**config.mk**
```make
export PLATFORM = ihp-sg13g2
export DESIGN_NAME = bulls_cows_arena
export DESIGN_NICKNAME = d
export VERILOG_FILES = /design/src/rtl/bulls_cows_pkg.sv /design/src/rtl/bulls_cows_scorer.sv /design/src/rtl/bulls_cows_arena.sv
export SDC_FILE = /design/constraint.sdc
export NUM_CORES = 1
export LEC_CHECK = 0
export ABC_AREA = 0
export BUFFER_PORTS_ARGS = -buffer_cell sg13g2_buf_2
export CORE_MARGIN = 20
export CORE_UTILIZATION = 45
export CTS_BUF_LIST = sg13g2_buf_2 sg13g2_buf_4 sg13g2_buf_8
export CTS_CLUSTER_SIZE = 8
export DETAILED_ROUTE_END_ITERATION = 12
export HOLD_SLACK_MARGIN = 0.08
export PLACE_DENSITY_LB_ADDON = 0.2
export SETUP_SLACK_MARGIN = 0.1
export SLEW_MARGIN = 10
export SYNTH_ARGS = -nofsm -noshare
export SYNTH_HDL_FRONTEND = slang
export SYNTH_SLANG_ARGS = --single-unit
```
**constraint.sdc**
```tcl
create_clock -name clock -period 4.3 [get_ports clock]
set_input_delay 0.43 -clock clock [delete_from_list [all_inputs] [get_ports clock]]
set_output_delay 0.43 -clock clock [all_outputs]
set_load 0.01 [all_outputs]
```
**src/rtl/bulls_cows_pkg.sv**
```systemverilog
// rtl/bulls_cows_pkg.sv - shared game-state type and width helpers for the arena
package bulls_cows_pkg;

    typedef enum logic [1:0] {
        SETUP = 2'd0,
        PLAY  = 2'd1,
        WIN   = 2'd2,
        DRAW  = 2'd3
    } state_t;

    // Total width of a code made of `digits` digits of `digit_w` bits each.
    function automatic int code_w(input int digits, input int digit_w);
        return digits * digit_w;
    endfunction

    // Bits needed to hold a count from 0 up to and including n.
    function automatic int count_w(input int n);
        return $clog2(n + 1);
    endfunction

    // Bits needed to index a player; never narrower than one bit.
    function automatic int player_w(input int players);
        return (players > 2) ? $clog2(players) : 1;
    endfunction

endpackage

```
**src/rtl/bulls_cows_scorer.sv**
```systemverilog
// rtl/bulls_cows_scorer.sv - combinational bulls/cows scorer and digit-distinctness check
module bulls_cows_scorer
    import bulls_cows_pkg::*;
#(
    parameter int DIGITS  = 4,
    parameter int DIGIT_W = 4
) (
    input  logic [code_w(DIGITS, DIGIT_W)-1:0] code_a,
    input  logic [code_w(DIGITS, DIGIT_W)-1:0] code_b,
    output logic [count_w(DIGITS)-1:0]         bulls,
    output logic [count_w(DIGITS)-1:0]         cows,
    output logic                               a_distinct
);

    localparam int CW = count_w(DIGITS);

    // Compare every digit of a against every digit of b; same-position hits are bulls,
    // cross-position hits are cows, and any repeated digit within a clears a_distinct.
    always_comb begin
        bulls      = '0;
        cows       = '0;
        a_distinct = 1'b1;
        for (int k = 0; k < DIGITS; k++) begin
            for (int j = 0; j < DIGITS; j++) begin
                if (code_a[k*DIGIT_W +: DIGIT_W] == code_b[j*DIGIT_W +: DIGIT_W]) begin
                    if (k == j) begin
                        bulls = bulls + CW'(1);
                    end else begin
                        cows = cows + CW'(1);
                    end
                end
                if ((j > k) && (code_a[k*DIGIT_W +: DIGIT_W] == code_a[j*DIGIT_W +: DIGIT_W])) begin
                    a_distinct = 1'b0;
                end
            end
        end
    end

endmodule

```
**src/rtl/bulls_cows_arena.sv**
```systemverilog
// rtl/bulls_cows_arena.sv - multi-player Bulls & Cows game core (setup, round-robin play, win/draw)
module bulls_cows_arena
    import bulls_cows_pkg::*;
#(
    parameter int DIGITS     = 4,
    parameter int DIGIT_W    = 4,
    parameter int PLAYERS    = 2,
    parameter int MAX_ROUNDS = 8
) (
    input  logic                               clock,
    input  logic                               reset,
    input  logic [code_w(DIGITS, DIGIT_W)-1:0] guess,
    input  logic                               confirm,
    output state_t                             state,
    output logic [player_w(PLAYERS)-1:0]       player,
    output logic [count_w(DIGITS)-1:0]         bulls,
    output logic [count_w(DIGITS)-1:0]         cows,
    output logic                               result_valid,
    output logic                               error,
    output logic [player_w(PLAYERS)-1:0]       winner,
    output logic [count_w(MAX_ROUNDS)-1:0]     round
);

    localparam int CODE_W = code_w(DIGITS, DIGIT_W);
    localparam int PW     = player_w(PLAYERS);
    localparam int CW     = count_w(DIGITS);
    localparam int RW     = count_w(MAX_ROUNDS);

    logic              confirm_q;
    logic [CODE_W-1:0] secret [PLAYERS];

    logic              commit;
    logic              last_player;
    logic [PW-1:0]     target;
    logic [CODE_W-1:0] target_code;
    logic [CW-1:0]     sc_bulls;
    logic [CW-1:0]     sc_cows;
    logic              sc_distinct;
    logic [RW-1:0]     round_inc;

    state_t            state_nxt;
    logic [PW-1:0]     player_nxt;
    logic [PW-1:0]     winner_nxt;
    logic [RW-1:0]     round_nxt;
    logic [CW-1:0]     bulls_nxt;
    logic [CW-1:0]     cows_nxt;
    logic              rv_nxt;
    logic              err_nxt;
    logic              secret_we;

    assign commit      = confirm & ~confirm_q;
    assign last_player = (player == PW'(PLAYERS - 1));
    assign target      = last_player ? '0 : player + PW'(1);
    assign round_inc   = round + RW'(1);
    // Only play scoring needs a real second operand; setup just uses a_distinct.
    assign target_code = (state == PLAY) ? secret[target] : '0;

    bulls_cows_scorer #(
        .DIGITS  (DIGITS),
        .DIGIT_W (DIGIT_W)
    ) u_scorer (
        .code_a     (guess),
        .code_b     (target_code),
        .bulls      (sc_bulls),
        .cows       (sc_cows),
        .a_distinct (sc_distinct)
    );

    // Register game state, counters, secrets and the one-cycle result/error pulses.
    always_ff @(posedge clock or posedge reset) begin
        if (reset) begin
            confirm_q    <= 1'b0;
            state        <= SETUP;
            player       <= '0;
            winner       <= '0;
            round        <= '0;
            bulls        <= '0;
            cows         <= '0;
            result_valid <= 1'b0;
            error        <= 1'b0;
            for (int i = 0; i < PLAYERS; i++) begin
                secret[i] <= '0;
            end
        end else begin
            confirm_q    <= confirm;
            state        <= state_nxt;
            player       <= player_nxt;
            winner       <= winner_nxt;
            round        <= round_nxt;
            bulls        <= bulls_nxt;
            cows         <= cows_nxt;
            result_valid <= rv_nxt;
            error        <= err_nxt;
            if (secret_we) begin
                secret[player] <= guess;
            end
        end
    end

    // Decide what a commit does in the current phase; terminal phases ignore commits.
    always_comb begin
        state_nxt  = state;
        player_nxt = player;
        winner_nxt = winner;
        round_nxt  = round;
        bulls_nxt  = bulls;
        cows_nxt   = cows;
        rv_nxt     = 1'b0;
        err_nxt    = 1'b0;
        secret_we  = 1'b0;
        if (commit && ((state == SETUP) || (state == PLAY))) begin
            if (!sc_distinct) begin
                err_nxt = 1'b1;
            end else if (state == SETUP) begin
                secret_we  = 1'b1;
                player_nxt = target;
                if (last_player) begin
                    state_nxt = PLAY;
                end
            end else begin
                bulls_nxt = sc_bulls;
                cows_nxt  = sc_cows;
                rv_nxt    = 1'b1;
                if (sc_bulls == CW'(DIGITS)) begin
                    state_nxt  = WIN;
                    winner_nxt = player;
                end else begin
                    player_nxt = target;
                    if (last_player) begin
                        round_nxt = round_inc;
                        if (round_inc == RW'(MAX_ROUNDS)) begin
                            state_nxt = DRAW;
                        end
                    end
                end
            end
        end
    end

endmodule

```
==> results of run 1 <==
cell type report:
class,instances,area [um2]
Inverter,6,32.7
Fill cell,873,7670
Clock inverter,7,38.1
Sequential cell,49,2400
Multi-Input combinational cell,314,4100
Clock buffer,9,131
Timing Repair Buffer,68,555
cell usage in the layout (no fill, tap or decap):
master,count
a21o_1,2
a21oi_1,5
a21oi_2,1
a221oi_1,1
a22oi_1,4
and2_1,3
and3_1,3
and4_1,2
buf_1,34
buf_2,34
buf_4,9
dfrbpq_1,49
inv_1,13
mux2_1,57
nand2_1,24
nand2_2,12
nand2b_1,2
nand3_1,3
nand4_1,18
nor2_1,14
nor2b_1,3
nor2b_2,1
nor3_1,6
nor4_1,14
nor4_2,2
o21ai_1,16
or2_1,1
or3_1,4
xnor2_1,55
xor2_1,61
kinds of logic after synthesis:
group / after synthesis
XOR/XNOR: 116
AND/OR/NAND/NOR: 112
multiplexers: 57
flip-flops: 49
buffers and inverters: 41
AO/OA/AOI/OAI: 29
worst max path at each step:
stage | startpoint | slack [ns] | endpoint | cells after the start
after floorplan | guess[0] | 1.82 | cows[2]$_DFFE_PP0P_ | 13
after global placement | state[0]$_DFFE_PP0P_ | 1.27 | cows[2]$_DFFE_PP0P_ | 15
after detailed placement | state[0]$_DFFE_PP0P_ | 1.12 | cows[2]$_DFFE_PP0P_ | 15
after CTS | state[0]$_DFFE_PP0P_ | 1.10 | cows[2]$_DFFE_PP0P_ | 15
after global routing | state[0]$_DFFE_PP0P_ | 0.86 | cows[2]$_DFFE_PP0P_ | 15
final | state[0]$_DFFE_PP0P_ | 1.12 | cows[2]$_DFFE_PP0P_ | 15
registers in the layout (all words and copies together) (netlist names):
register,flops
secret,32
round,4
bulls,3
cows,3
state,2
confirm_q,1
error,1
player,1
result_valid,1
winner,1
synth_stat cells, types with 12 or more instances:
library cell	number	area [um2]
nand2_2	12	131
nor4_1	14	152
xnor2_1	55	798
nor2_1	14	102
dfrbpq_1	49	2400
nand4_1	18	196
mux2_1	57	1030
o21ai_1	16	145
buf_1	24	174
xor2_1	61	885
nand2_1	24	174
metrics by stage:
| step | util [%] | instance area, um2 | total power, mW | instances | setup slack [ns] |
|---|---|---|---|---|---|
| 2_1_floorplan | - | 6910 | 0.742 | 404 | 1.82 |
| 3_3_place_gp | 47.5 | 7090 | 0.768 | 437 | 1.27 |
| 3_5_place_dp | 47.5 | 7090 | 0.770 | 437 | 1.12 |
| 4_1_cts | 48.6 | 7260 | 0.961 | 453 | 1.10 |
| 5_1_grt | 48.6 | 7260 | 0.989 | 453 | 0.857 |
| 6_report | 48.6 | 7260 | 0.954 | 453 | 1.12 |
per-layer routing:
metal / vias to the layer above / part of all wire [%] / global-route usage, %
Metal5: - / 0 / 0
Metal4: 0 / 1.3 / 0.0514
Metal3: 48 / 43 / 10.3
Metal2: 1346 / 56 / 17.0
Metal1: 1502 / - / -
power by group:
part / internal (mW) / total, mW / switching, mW
sequential: 0.630 / 0.636 / 0.00586
combinational: 0.0588 / 0.125 / 0.0663
clock: 0.0822 / 0.193 / 0.110
total: 0.771 / 0.954 / 0.183
==> reports/results.txt, run 1 <==
crit-path cells: nor2b_2, buf_1, buf_1, nand2_2, xor2_1, nand4_1, xor2_1, xnor2_1, xnor2_1, nand2_2, a21oi_2, xor2_1, mux2_1, and3_1, a221oi_1
Synth cell types: 32
H-tree Lvls: 3
WP data arrival: 3.29 ns
CTS tree: done
Hold Crit Depth: 1
CTS buffer count: 9
Die H: 164 um
DR WL/cell: 28.0 um
Synth Warn #: 1
CP peak stage delay: 0.36 ns
Die X-Extent: 164 um
delay-heaviest family, CP: XOR/XNOR gates
starting density of the core: 46.3%
RSZ-0062 raised after global routing: no
via count: 2896
Leakage: 511 nW
critical path buffer and inverter count: 2
Critical R2R Capture: cows[2]$_DFFE_PP0P_
hold_buf cts: 0
Worst Path Max Fanout: 8
R2R Setup Slk: 1.12 ns
reg-to-reg startpoint: state[0]$_DFFE_PP0P_
WL Metal2: 7040 um
main combinational cell family by area after synthesis: XOR/XNOR gates
reg2reg path depth: 15
post-CTS sizing: 0
Critical Path Sink Type: flip-flop
post-synthesis register bit count: 49
Metal4 Wirelength: 165 um
Ports: 35
Detailed Routing Iterations Pass 1: 4
area added between synthesis and finish: 5.07%
vias in the first global route: 3039
compound-cell area share of the yosys netlist: 4.18%
total of max-cap violations: 0
Core ar.: 0.0149 mm2
Max-slew headroom: 81.8%
most frequent CP cell: xor2_1
syn_area_per_cell: 17.1 um2
pwr dens: 131 mW/mm2
setup_tns: 0 ns
simple-gate share of the synthesized area: 15.8%
CTS sink cnt: 49
Post-synth top flop: dfrbpq_1
Root Driver: buf_4
initial antenna violation count: 0
Tcrit/Tclk final: 74.0%
Post-route DRC: 0
WL final: 12700 um
GPL Wtd Cong: 0.486
# Post-CTS Setup Buffers: 0
ant diodes: 0
First DRT Iteration DRCs: 91
xor-xnor portion of the synthesized cell area: 24.4%
Via-to-Cell Ratio: 6.39
Worst Hold Slack: 0.278 ns
area of the die: 0.0269 mm2
synthesized area: 0.00691 mm2
max-fanout violation count: 0
worst min-delay path startpoint: confirm
Metal3 wire length: 5470 um
fin. max-slew vios: 0
outcome: completed
layout cell share with drive strength beyond 1: 13.0%
Critical Path Source Type: flip-flop
final clock skew: 0.00409 ns
Mapped Cells: 404
hpwl dp: 9860 um
Critical Path RT: 4.41 ns
GR Overflow Total: 0
clock buffer depth: 2
final hold vios: 0
first-pass GRT wire length: 20200 um
sink of the worst hold path: confirm_q$_DFF_PP0_
Net count, final: 467
HP Class: in2reg
total global routing track utilization: 6.65%
Tap Cells: 0
sequential share of the synthesized area: 34.8%
min Tclk post-route: 3.18 ns
Synthesized Nets: 423
fraction of synthesized area in multiplexers: 15.0%
num rows: 32
Peak Freq: 314 MHz
Routed Antenna Nets: 0
Max rail drop VDD: 1400 uV
slew of the pin with the lowest slew margin: 0.456 ns
CP max-delay cell: nand4_1
largest net degree at the start of global routing: 9
Setup CP Type: reg2reg
Skew-Pair Late Insertion Delay: 0.24 ns
final setup vio count: 0
# port buffers: 34
clock transition at the registers of the reported paths: 0.05 ns
No activity file was read; power rests on OpenSTA's default activity.
==> run 2, diff against run 1 <==
- clock period: 4.3 -> 2.8 ns (I/O delays scaled with it)
==> run 2 against run 1 <==
Compared with the run above:
- via count is 3.9% higher
- clock skew is 0.0023 ns higher
- critical path depth is 1 higher
- non-clock buffer count is 20 higher
- worst setup slack worse by 0.85 ns
==> reports/results.txt, run 2 (synthesized netlist as in run 1, its figures left out) <==
outcome: completed
WL final: 12600 um (-0.35%)
Critical Path RT: 2.92 ns (-1.49 ns)
layout cell share with drive strength beyond 1: 15.4% (+2.4 points)
filler-free cell count of the finished design: 473 (+4.4%)
hpwl dp: 10000 um (+1.3%)
critical path buffer and inverter count: 3 (+1)
Setup CP Type: reg2reg
Skew-Pair Late Insertion Delay: 0.24 ns (about the same)
starting density of the core: 46.3% (unchanged)
DR WL/cell: 26.7 um (-4.6%)
Critical Path Source Type: flip-flop
vias in the first global route: 3108 (+2.3%)
CTS tree: done
post-layout util: 50.2% (+1.6 points)
Core ar.: 0.0149 mm2 (unchanged)
number of placed cells counting well taps: 446 (+2.1%)
via count: 3008 (+3.9%)
commonest non-fill, non-tap cell in the layout: xor2_1
most frequent CP cell: mux2_1
crit-path cells: buf_1, buf_2, mux2_1, nand2_1, xor2_1, nand4_1, buf_1, xnor2_1, nor4_1, mux2_1, nor4_1, nand2_2, a22oi_1, mux2_1, and3_1, a221oi_1
HP Class: in2reg
CTS buffer count: 9 (unchanged)
# port buffers: 34 (unchanged)
Post-route DRC: 0 (unchanged)
min Tclk post-route: 2.53 ns (-0.646 ns)
Detailed Routing Iterations Pass 1: 4 (unchanged)
First DRT Iteration DRCs: 99 (+8.8%)
R2R Setup Slk: 0.27 ns (-0.85 ns)
fin. max-slew vios: 0 (unchanged)
Tcrit/Tclk final: 90.5% (+17 points)
final clock skew: 0.00634 ns (+0.00226 ns)
final setup vio count: 0 (unchanged)
max-fanout violation count: 0 (unchanged)
area of the die: 0.0269 mm2 (unchanged)
initial antenna violation count: 0 (unchanged)
reg2reg path depth: 16 (+1)
final instance area: 0.00749 mm2 (+3.2%)
Net count, final: 487 (+4.3%)
Top Registers: secret: 32 flops, round: 4 flops
Biggest register: secret
Peak Freq: 395 MHz (+26%)
total global routing track utilization: 6.52% (-0.13 points)
Via-to-Cell Ratio: 6.36 (-0.52%)
ant diodes: 0 (unchanged)
WP data arrival: 2.65 ns (-0.64 ns)
num rows: 32 (unchanged)
Fill cells: 887 (+1.6%)
CP max-delay cell: dfrbpq_1
largest net degree at the start of global routing: 9 (unchanged)
Hold Crit Depth: 1 (unchanged)
Root Driver: buf_4
Ports: 35 (unchanged)
delay-heaviest family, CP: simple AND/OR/NAND/NOR gates
Stages on worst setup path: 16 (+1)
most frequent cells in the layout: xor2_1, mux2_1, xnor2_1, dfrbpq_1, buf_1
final hold vios: 0 (unchanged)
GR Overflow Total: 0 (unchanged)
clock transition at the registers of the reported paths: 0.05 ns (about the same)
total of max-cap violations: 0 (unchanged)
Worst Path Max Fanout: 5 (-3)
Critical Path Sink Type: flip-flop
Leakage: 497 nW (-2.7%)
setup_tns: 0 ns (unchanged)
GPL Wtd Cong: 0.481 (-0.93%)
first-pass GRT wire length: 20000 um (-0.99%)
CP peak stage delay: 0.22 ns (-0.14 ns)
Die H: 164 um (unchanged)
Total Power: 1.48 mW (+55%)
Die X-Extent: 164 um (unchanged)
pwr dens: 197 mW/mm2 (+50%)
Placed Area: 0.00719 mm2 (+1.4%)
slew of the pin with the lowest slew margin: 0.419 ns (-0.0375 ns)
CTS sink cnt: 49 (unchanged)
clock buffer depth: 2 (unchanged)
RSZ-0062 raised after global routing: no
max reg flops: 32 (unchanged)
Tap Cells: 0 (unchanged)
Max rail drop VDD: 5980 uV (+330%)
H-tree Lvls: 3 (unchanged)
Routed Antenna Nets: 0 (unchanged)
area added between synthesis and finish: 8.43%
Max-slew headroom: 83.3% (+1.5 points)
==> run 2: path summary, 6_finish.rpt <==
check	start	to
min in group asynchronous	reset	round[1]$_DFFE_PP0P_
min reg2reg	cows[1]$_DFFE_PP0P_	cows[1]$_DFFE_PP0P_
max reg2reg	player$_DFFE_PP0P_	cows[2]$_DFFE_PP0P_
min	confirm	confirm_q$_DFF_PP0_
max	player$_DFFE_PP0P_	cows[2]$_DFFE_PP0P_
max in group asynchronous	reset	bulls[2]$_DFFE_PP0P_
==> run 2: what timing repair did <==
item | 4_1_cts | 5_1_grt
endpoints found under the setup margin | 1 | 2
hold buffers | 0 | 0
gates resized for setup | 1 | 4
setup buffers | 0 | 11
pin swaps | 0 | 6
==> run 2: per-layer routing <==
metal   vias up  global-route usage (%)  routed length, um
Metal1     1550                       -                  -
Metal2     1402                    16.1               6750
Metal3       56                    10.6               5640
Metal4        0                       0                254
Metal5        -                       0                  0
==> run 2: power breakdown <==
group | switching [mW] | total, mW | internal, mW
combinational | 0.105 | 0.206 | 0.101
sequential | 0.00776 | 0.976 | 0.968
clock | 0.167 | 0.294 | 0.126
==> run 2: layout make-up <==
cell class | count | area, um2 | area share (%)
inverter | 6 | 32.7 | 0.436
sequential | 49 | 2400 | 32.1
clock buffer | 9 | 131 | 1.74
timing repair buffer | 88 | 769 | 10.3
clock inverter | 7 | 38.1 | 0.509
multi-input combinational | 314 | 4120 | 55.0
==> run 2: worst register-to-register path: stages (launching register included) <==
cell,delay (ns)
dfrbpq_1,0.22
buf_1,0.16
buf_2,0.14
mux2_1,0.17
nand2_1,0.12
xor2_1,0.15
nand4_1,0.19
buf_1,0.15
xnor2_1,0.18
nor4_1,0.09
mux2_1,0.12
nor4_1,0.19
nand2_2,0.13
a22oi_1,0.11
mux2_1,0.12
and3_1,0.12
a221oi_1,0.06
==> run 2: stage by stage <==
step                setup slack, ns  hold WS, ns
global placement              0.132        0.276
finish                        0.266        0.132
global route                  0.110        0.103
floorplan                     0.358        0.287
CTS                           0.122        0.118
detailed placement           0.0935        0.278
==> run 3, diff against run 2 <==
- CORE_ASPECT_RATIO: unset -> 0.9
- REMOVE_ABC_BUFFERS: unset -> 1
==> run 3 against run 2 <==
Compared with the run above:
- clock power about the same
- wire length up 1.7%
- cell area up 0.97%
- via count down 2.3%
- die area about the same
- global-route usage up 0.18 points
- register-to-register slack worse by 0.04 ns
- hold slack better by 0.0030 ns
==> reports/results.txt, run 3 (synthesized netlist as in run 1, its figures left out) <==
Placed Area: 0.00720 mm2 (+0.20%)
Setup CP Type: reg2reg
Hold Crit Depth: 1 (unchanged)
largest net degree at the start of global routing: 9 (unchanged)
via count: 2940 (-2.3%)
Max rail drop VDD: 1340 uV (-78%)
GPL Wtd Cong: 0.504 (+4.7%)
initial antenna violation count: 0 (unchanged)
H-tree Lvls: 3 (unchanged)
Detailed Routing Iterations Pass 1: 4 (unchanged)
first-pass GRT wire length: 20400 um (+1.8%)
area added between synthesis and finish: 9.48%
Net count, final: 491 (+0.82%)
fin. max-slew vios: 0 (unchanged)
CTS buffer count: 9 (unchanged)
Die X-Extent: 171 um (+4.1%)
vias in the first global route: 3117 (+0.29%)
RSZ-0062 raised after global routing: yes
Worst Path Max Fanout: 8 (+3)
final hold vios: 0 (unchanged)
area of the multi-input gates: 0.00413 mm2 (+0.40%)
Total Power: 1.48 mW (+0.35%)
Routed Antenna Nets: 0 (unchanged)
total global routing track utilization: 6.70% (+0.18 points)
Metal3 wire length: 5590 um (-0.82%)
clock transition at the registers of the reported paths: 0.05 ns (about the same)
GR Overflow Total: 0 (unchanged)
Skew-Pair Late Insertion Delay: 0.24 ns (about the same)
CTS tree: done
Critical Path RT: 2.91 ns (about the same)
Critical Path Source Type: flip-flop
Core ar.: 0.0148 mm2 (-1.1%)
Post-route DRC: 0 (unchanged)
area of the die: 0.0269 mm2 (about the same)
most frequent cells in the layout: xor2_1, mux2_1, xnor2_1, dfrbpq_1, buf_1
layout cell share with drive strength beyond 1: 16.4% (+0.92 points)
register area: 0.00240 mm2 (about the same)
final instance area: 0.00756 mm2 (+0.97%)
hpwl dp: 9840 um (-1.6%)
commonest non-fill, non-tap cell in the layout: xor2_1
HP Class: in2reg
# port buffers: 34 (unchanged)
min Tclk post-route: 2.57 ns (+0.0367 ns)
starting density of the core: 46.8% (+0.54 points)
Fill cells: 831 (-6.3%)
num rows: 30 (-6.3%)
First DRT Iteration DRCs: 111 (+12%)
Peak Freq: 389 MHz (-1.4%)
max-fanout violation count: 0 (unchanged)
WP data arrival: 2.68 ns (+0.03 ns)
pwr dens: 196 mW/mm2 (-0.61%)
WL Metal2: 7100 um (+5.1%)
Max-slew headroom: 80.5% (-2.8 points)
Root Driver: buf_4
Metal4 Wirelength: 162 um (-36%)
final setup vio count: 0 (unchanged)
outcome: completed
reg2reg path depth: 16 (unchanged)
Tap Cells: 0 (unchanged)
max reg flops: 32 (unchanged)
ant diodes: 0 (unchanged)
setup_tns: 0 ns (unchanged)
Die H: 158 um (-3.9%)
DR WL/cell: 27.0 um (+0.86%)
Tcrit/Tclk final: 91.8% (+1.3 points)
clock buffer depth: 2 (unchanged)
Via-to-Cell Ratio: 6.16 (-3.1%)
total of max-cap violations: 0 (unchanged)
final clock skew: 0.0108 ns (+0.00446 ns)
Top Registers: secret: 32 flops, round: 4 flops
Ports: 35 (unchanged)
CTS sink cnt: 49 (unchanged)
slew of the pin with the lowest slew margin: 0.489 ns (+0.0702 ns)
Critical Path Sink Type: flip-flop
Biggest register: secret
WL final: 12900 um (+1.7%)
Leakage: 490 nW (-1.4%)
-- run 3: cell types whose count changed in the layout (fill, tap and decap cells not counted), sizes merged --
cell	change
buf	+4
-- run 3: routing by layer --
| metal | GRT usage (%) | vias to the layer above | share of wire [%] |
|---|---|---|---|
| Metal1 | - | 1553 | - |
| Metal5 | 0 | - | 0.047 |
| Metal4 | 0 | 2 | 1.3 |
| Metal3 | 10.6 | 31 | 43 |
| Metal2 | 17.0 | 1354 | 55 |
-- run 3: critical path, cell delays in order (launching register included) --
cell and delay (ns):
dfrbpq_2 0.28, buf_8 0.11, buf_2 0.14, mux2_1 0.20, nand2_2 0.08, xor2_1 0.14
and4_2 0.28, xnor2_1 0.12, buf_2 0.13, nor4_1 0.07, mux2_1 0.13, nor4_1 0.21
nand2_2 0.13, a22oi_1 0.12, mux2_1 0.12, and3_1 0.12, a221oi_1 0.06
-- run 3: power by group --
part / switching, mW / total, mW / internal (mW)
combinational: 0.103 / 0.207 / 0.103
clock: 0.168 / 0.294 / 0.126
sequential: 0.0115 / 0.980 / 0.968
-- run 3: per-stage QoR --
step / hold WS [ns] / cells / util, % / setup slack [ns]
floorplan: 0.287 / 369 / - / 0.0858
global placement: 0.275 / 445 / 48.8 / 0.0182
detailed placement: 0.278 / 446 / 48.8 / -0.132
CTS: 0.122 / 468 / 50.5 / 0.117
global route: 0.106 / 477 / 51.3 / 0.0600
finish: 0.135 / 477 / 51.3 / 0.229
-- run 3: final cells by class --
type                    instances  share of cell area (%)
inverters                       6                   0.432
repair buffers                 92                    10.9
multi-input cells             314                    54.7
clock buffers                   9                    1.73
clock inverters                 7                   0.504
flip-flops and latches         49                    31.8
-- run 3: path summary, 6_finish.rpt --
kind / end / slack (ns) / start
max: cows[2]$_DFFE_PP0P_ / 0.23 / player$_DFFE_PP0P_
min: confirm_q$_DFF_PP0_ / 0.14 / confirm
max reg2reg: cows[2]$_DFFE_PP0P_ / 0.23 / player$_DFFE_PP0P_
min reg2reg: bulls[0]$_DFFE_PP0P_ / 0.29 / bulls[0]$_DFFE_PP0P_
max in group asynchronous: secret[5]$_DFFE_PP0P_ / 1.90 / reset
min in group asynchronous: round[0]$_DFFE_PP0P_ / 0.32 / reset
-- run 3: repair_timing --
item                                    CTS  global route
endpoints found under the setup margin    4             4
pin swaps                                 4             2
gates resized for setup                   6             4
setup buffers                             6             9
hold buffers                              0             0
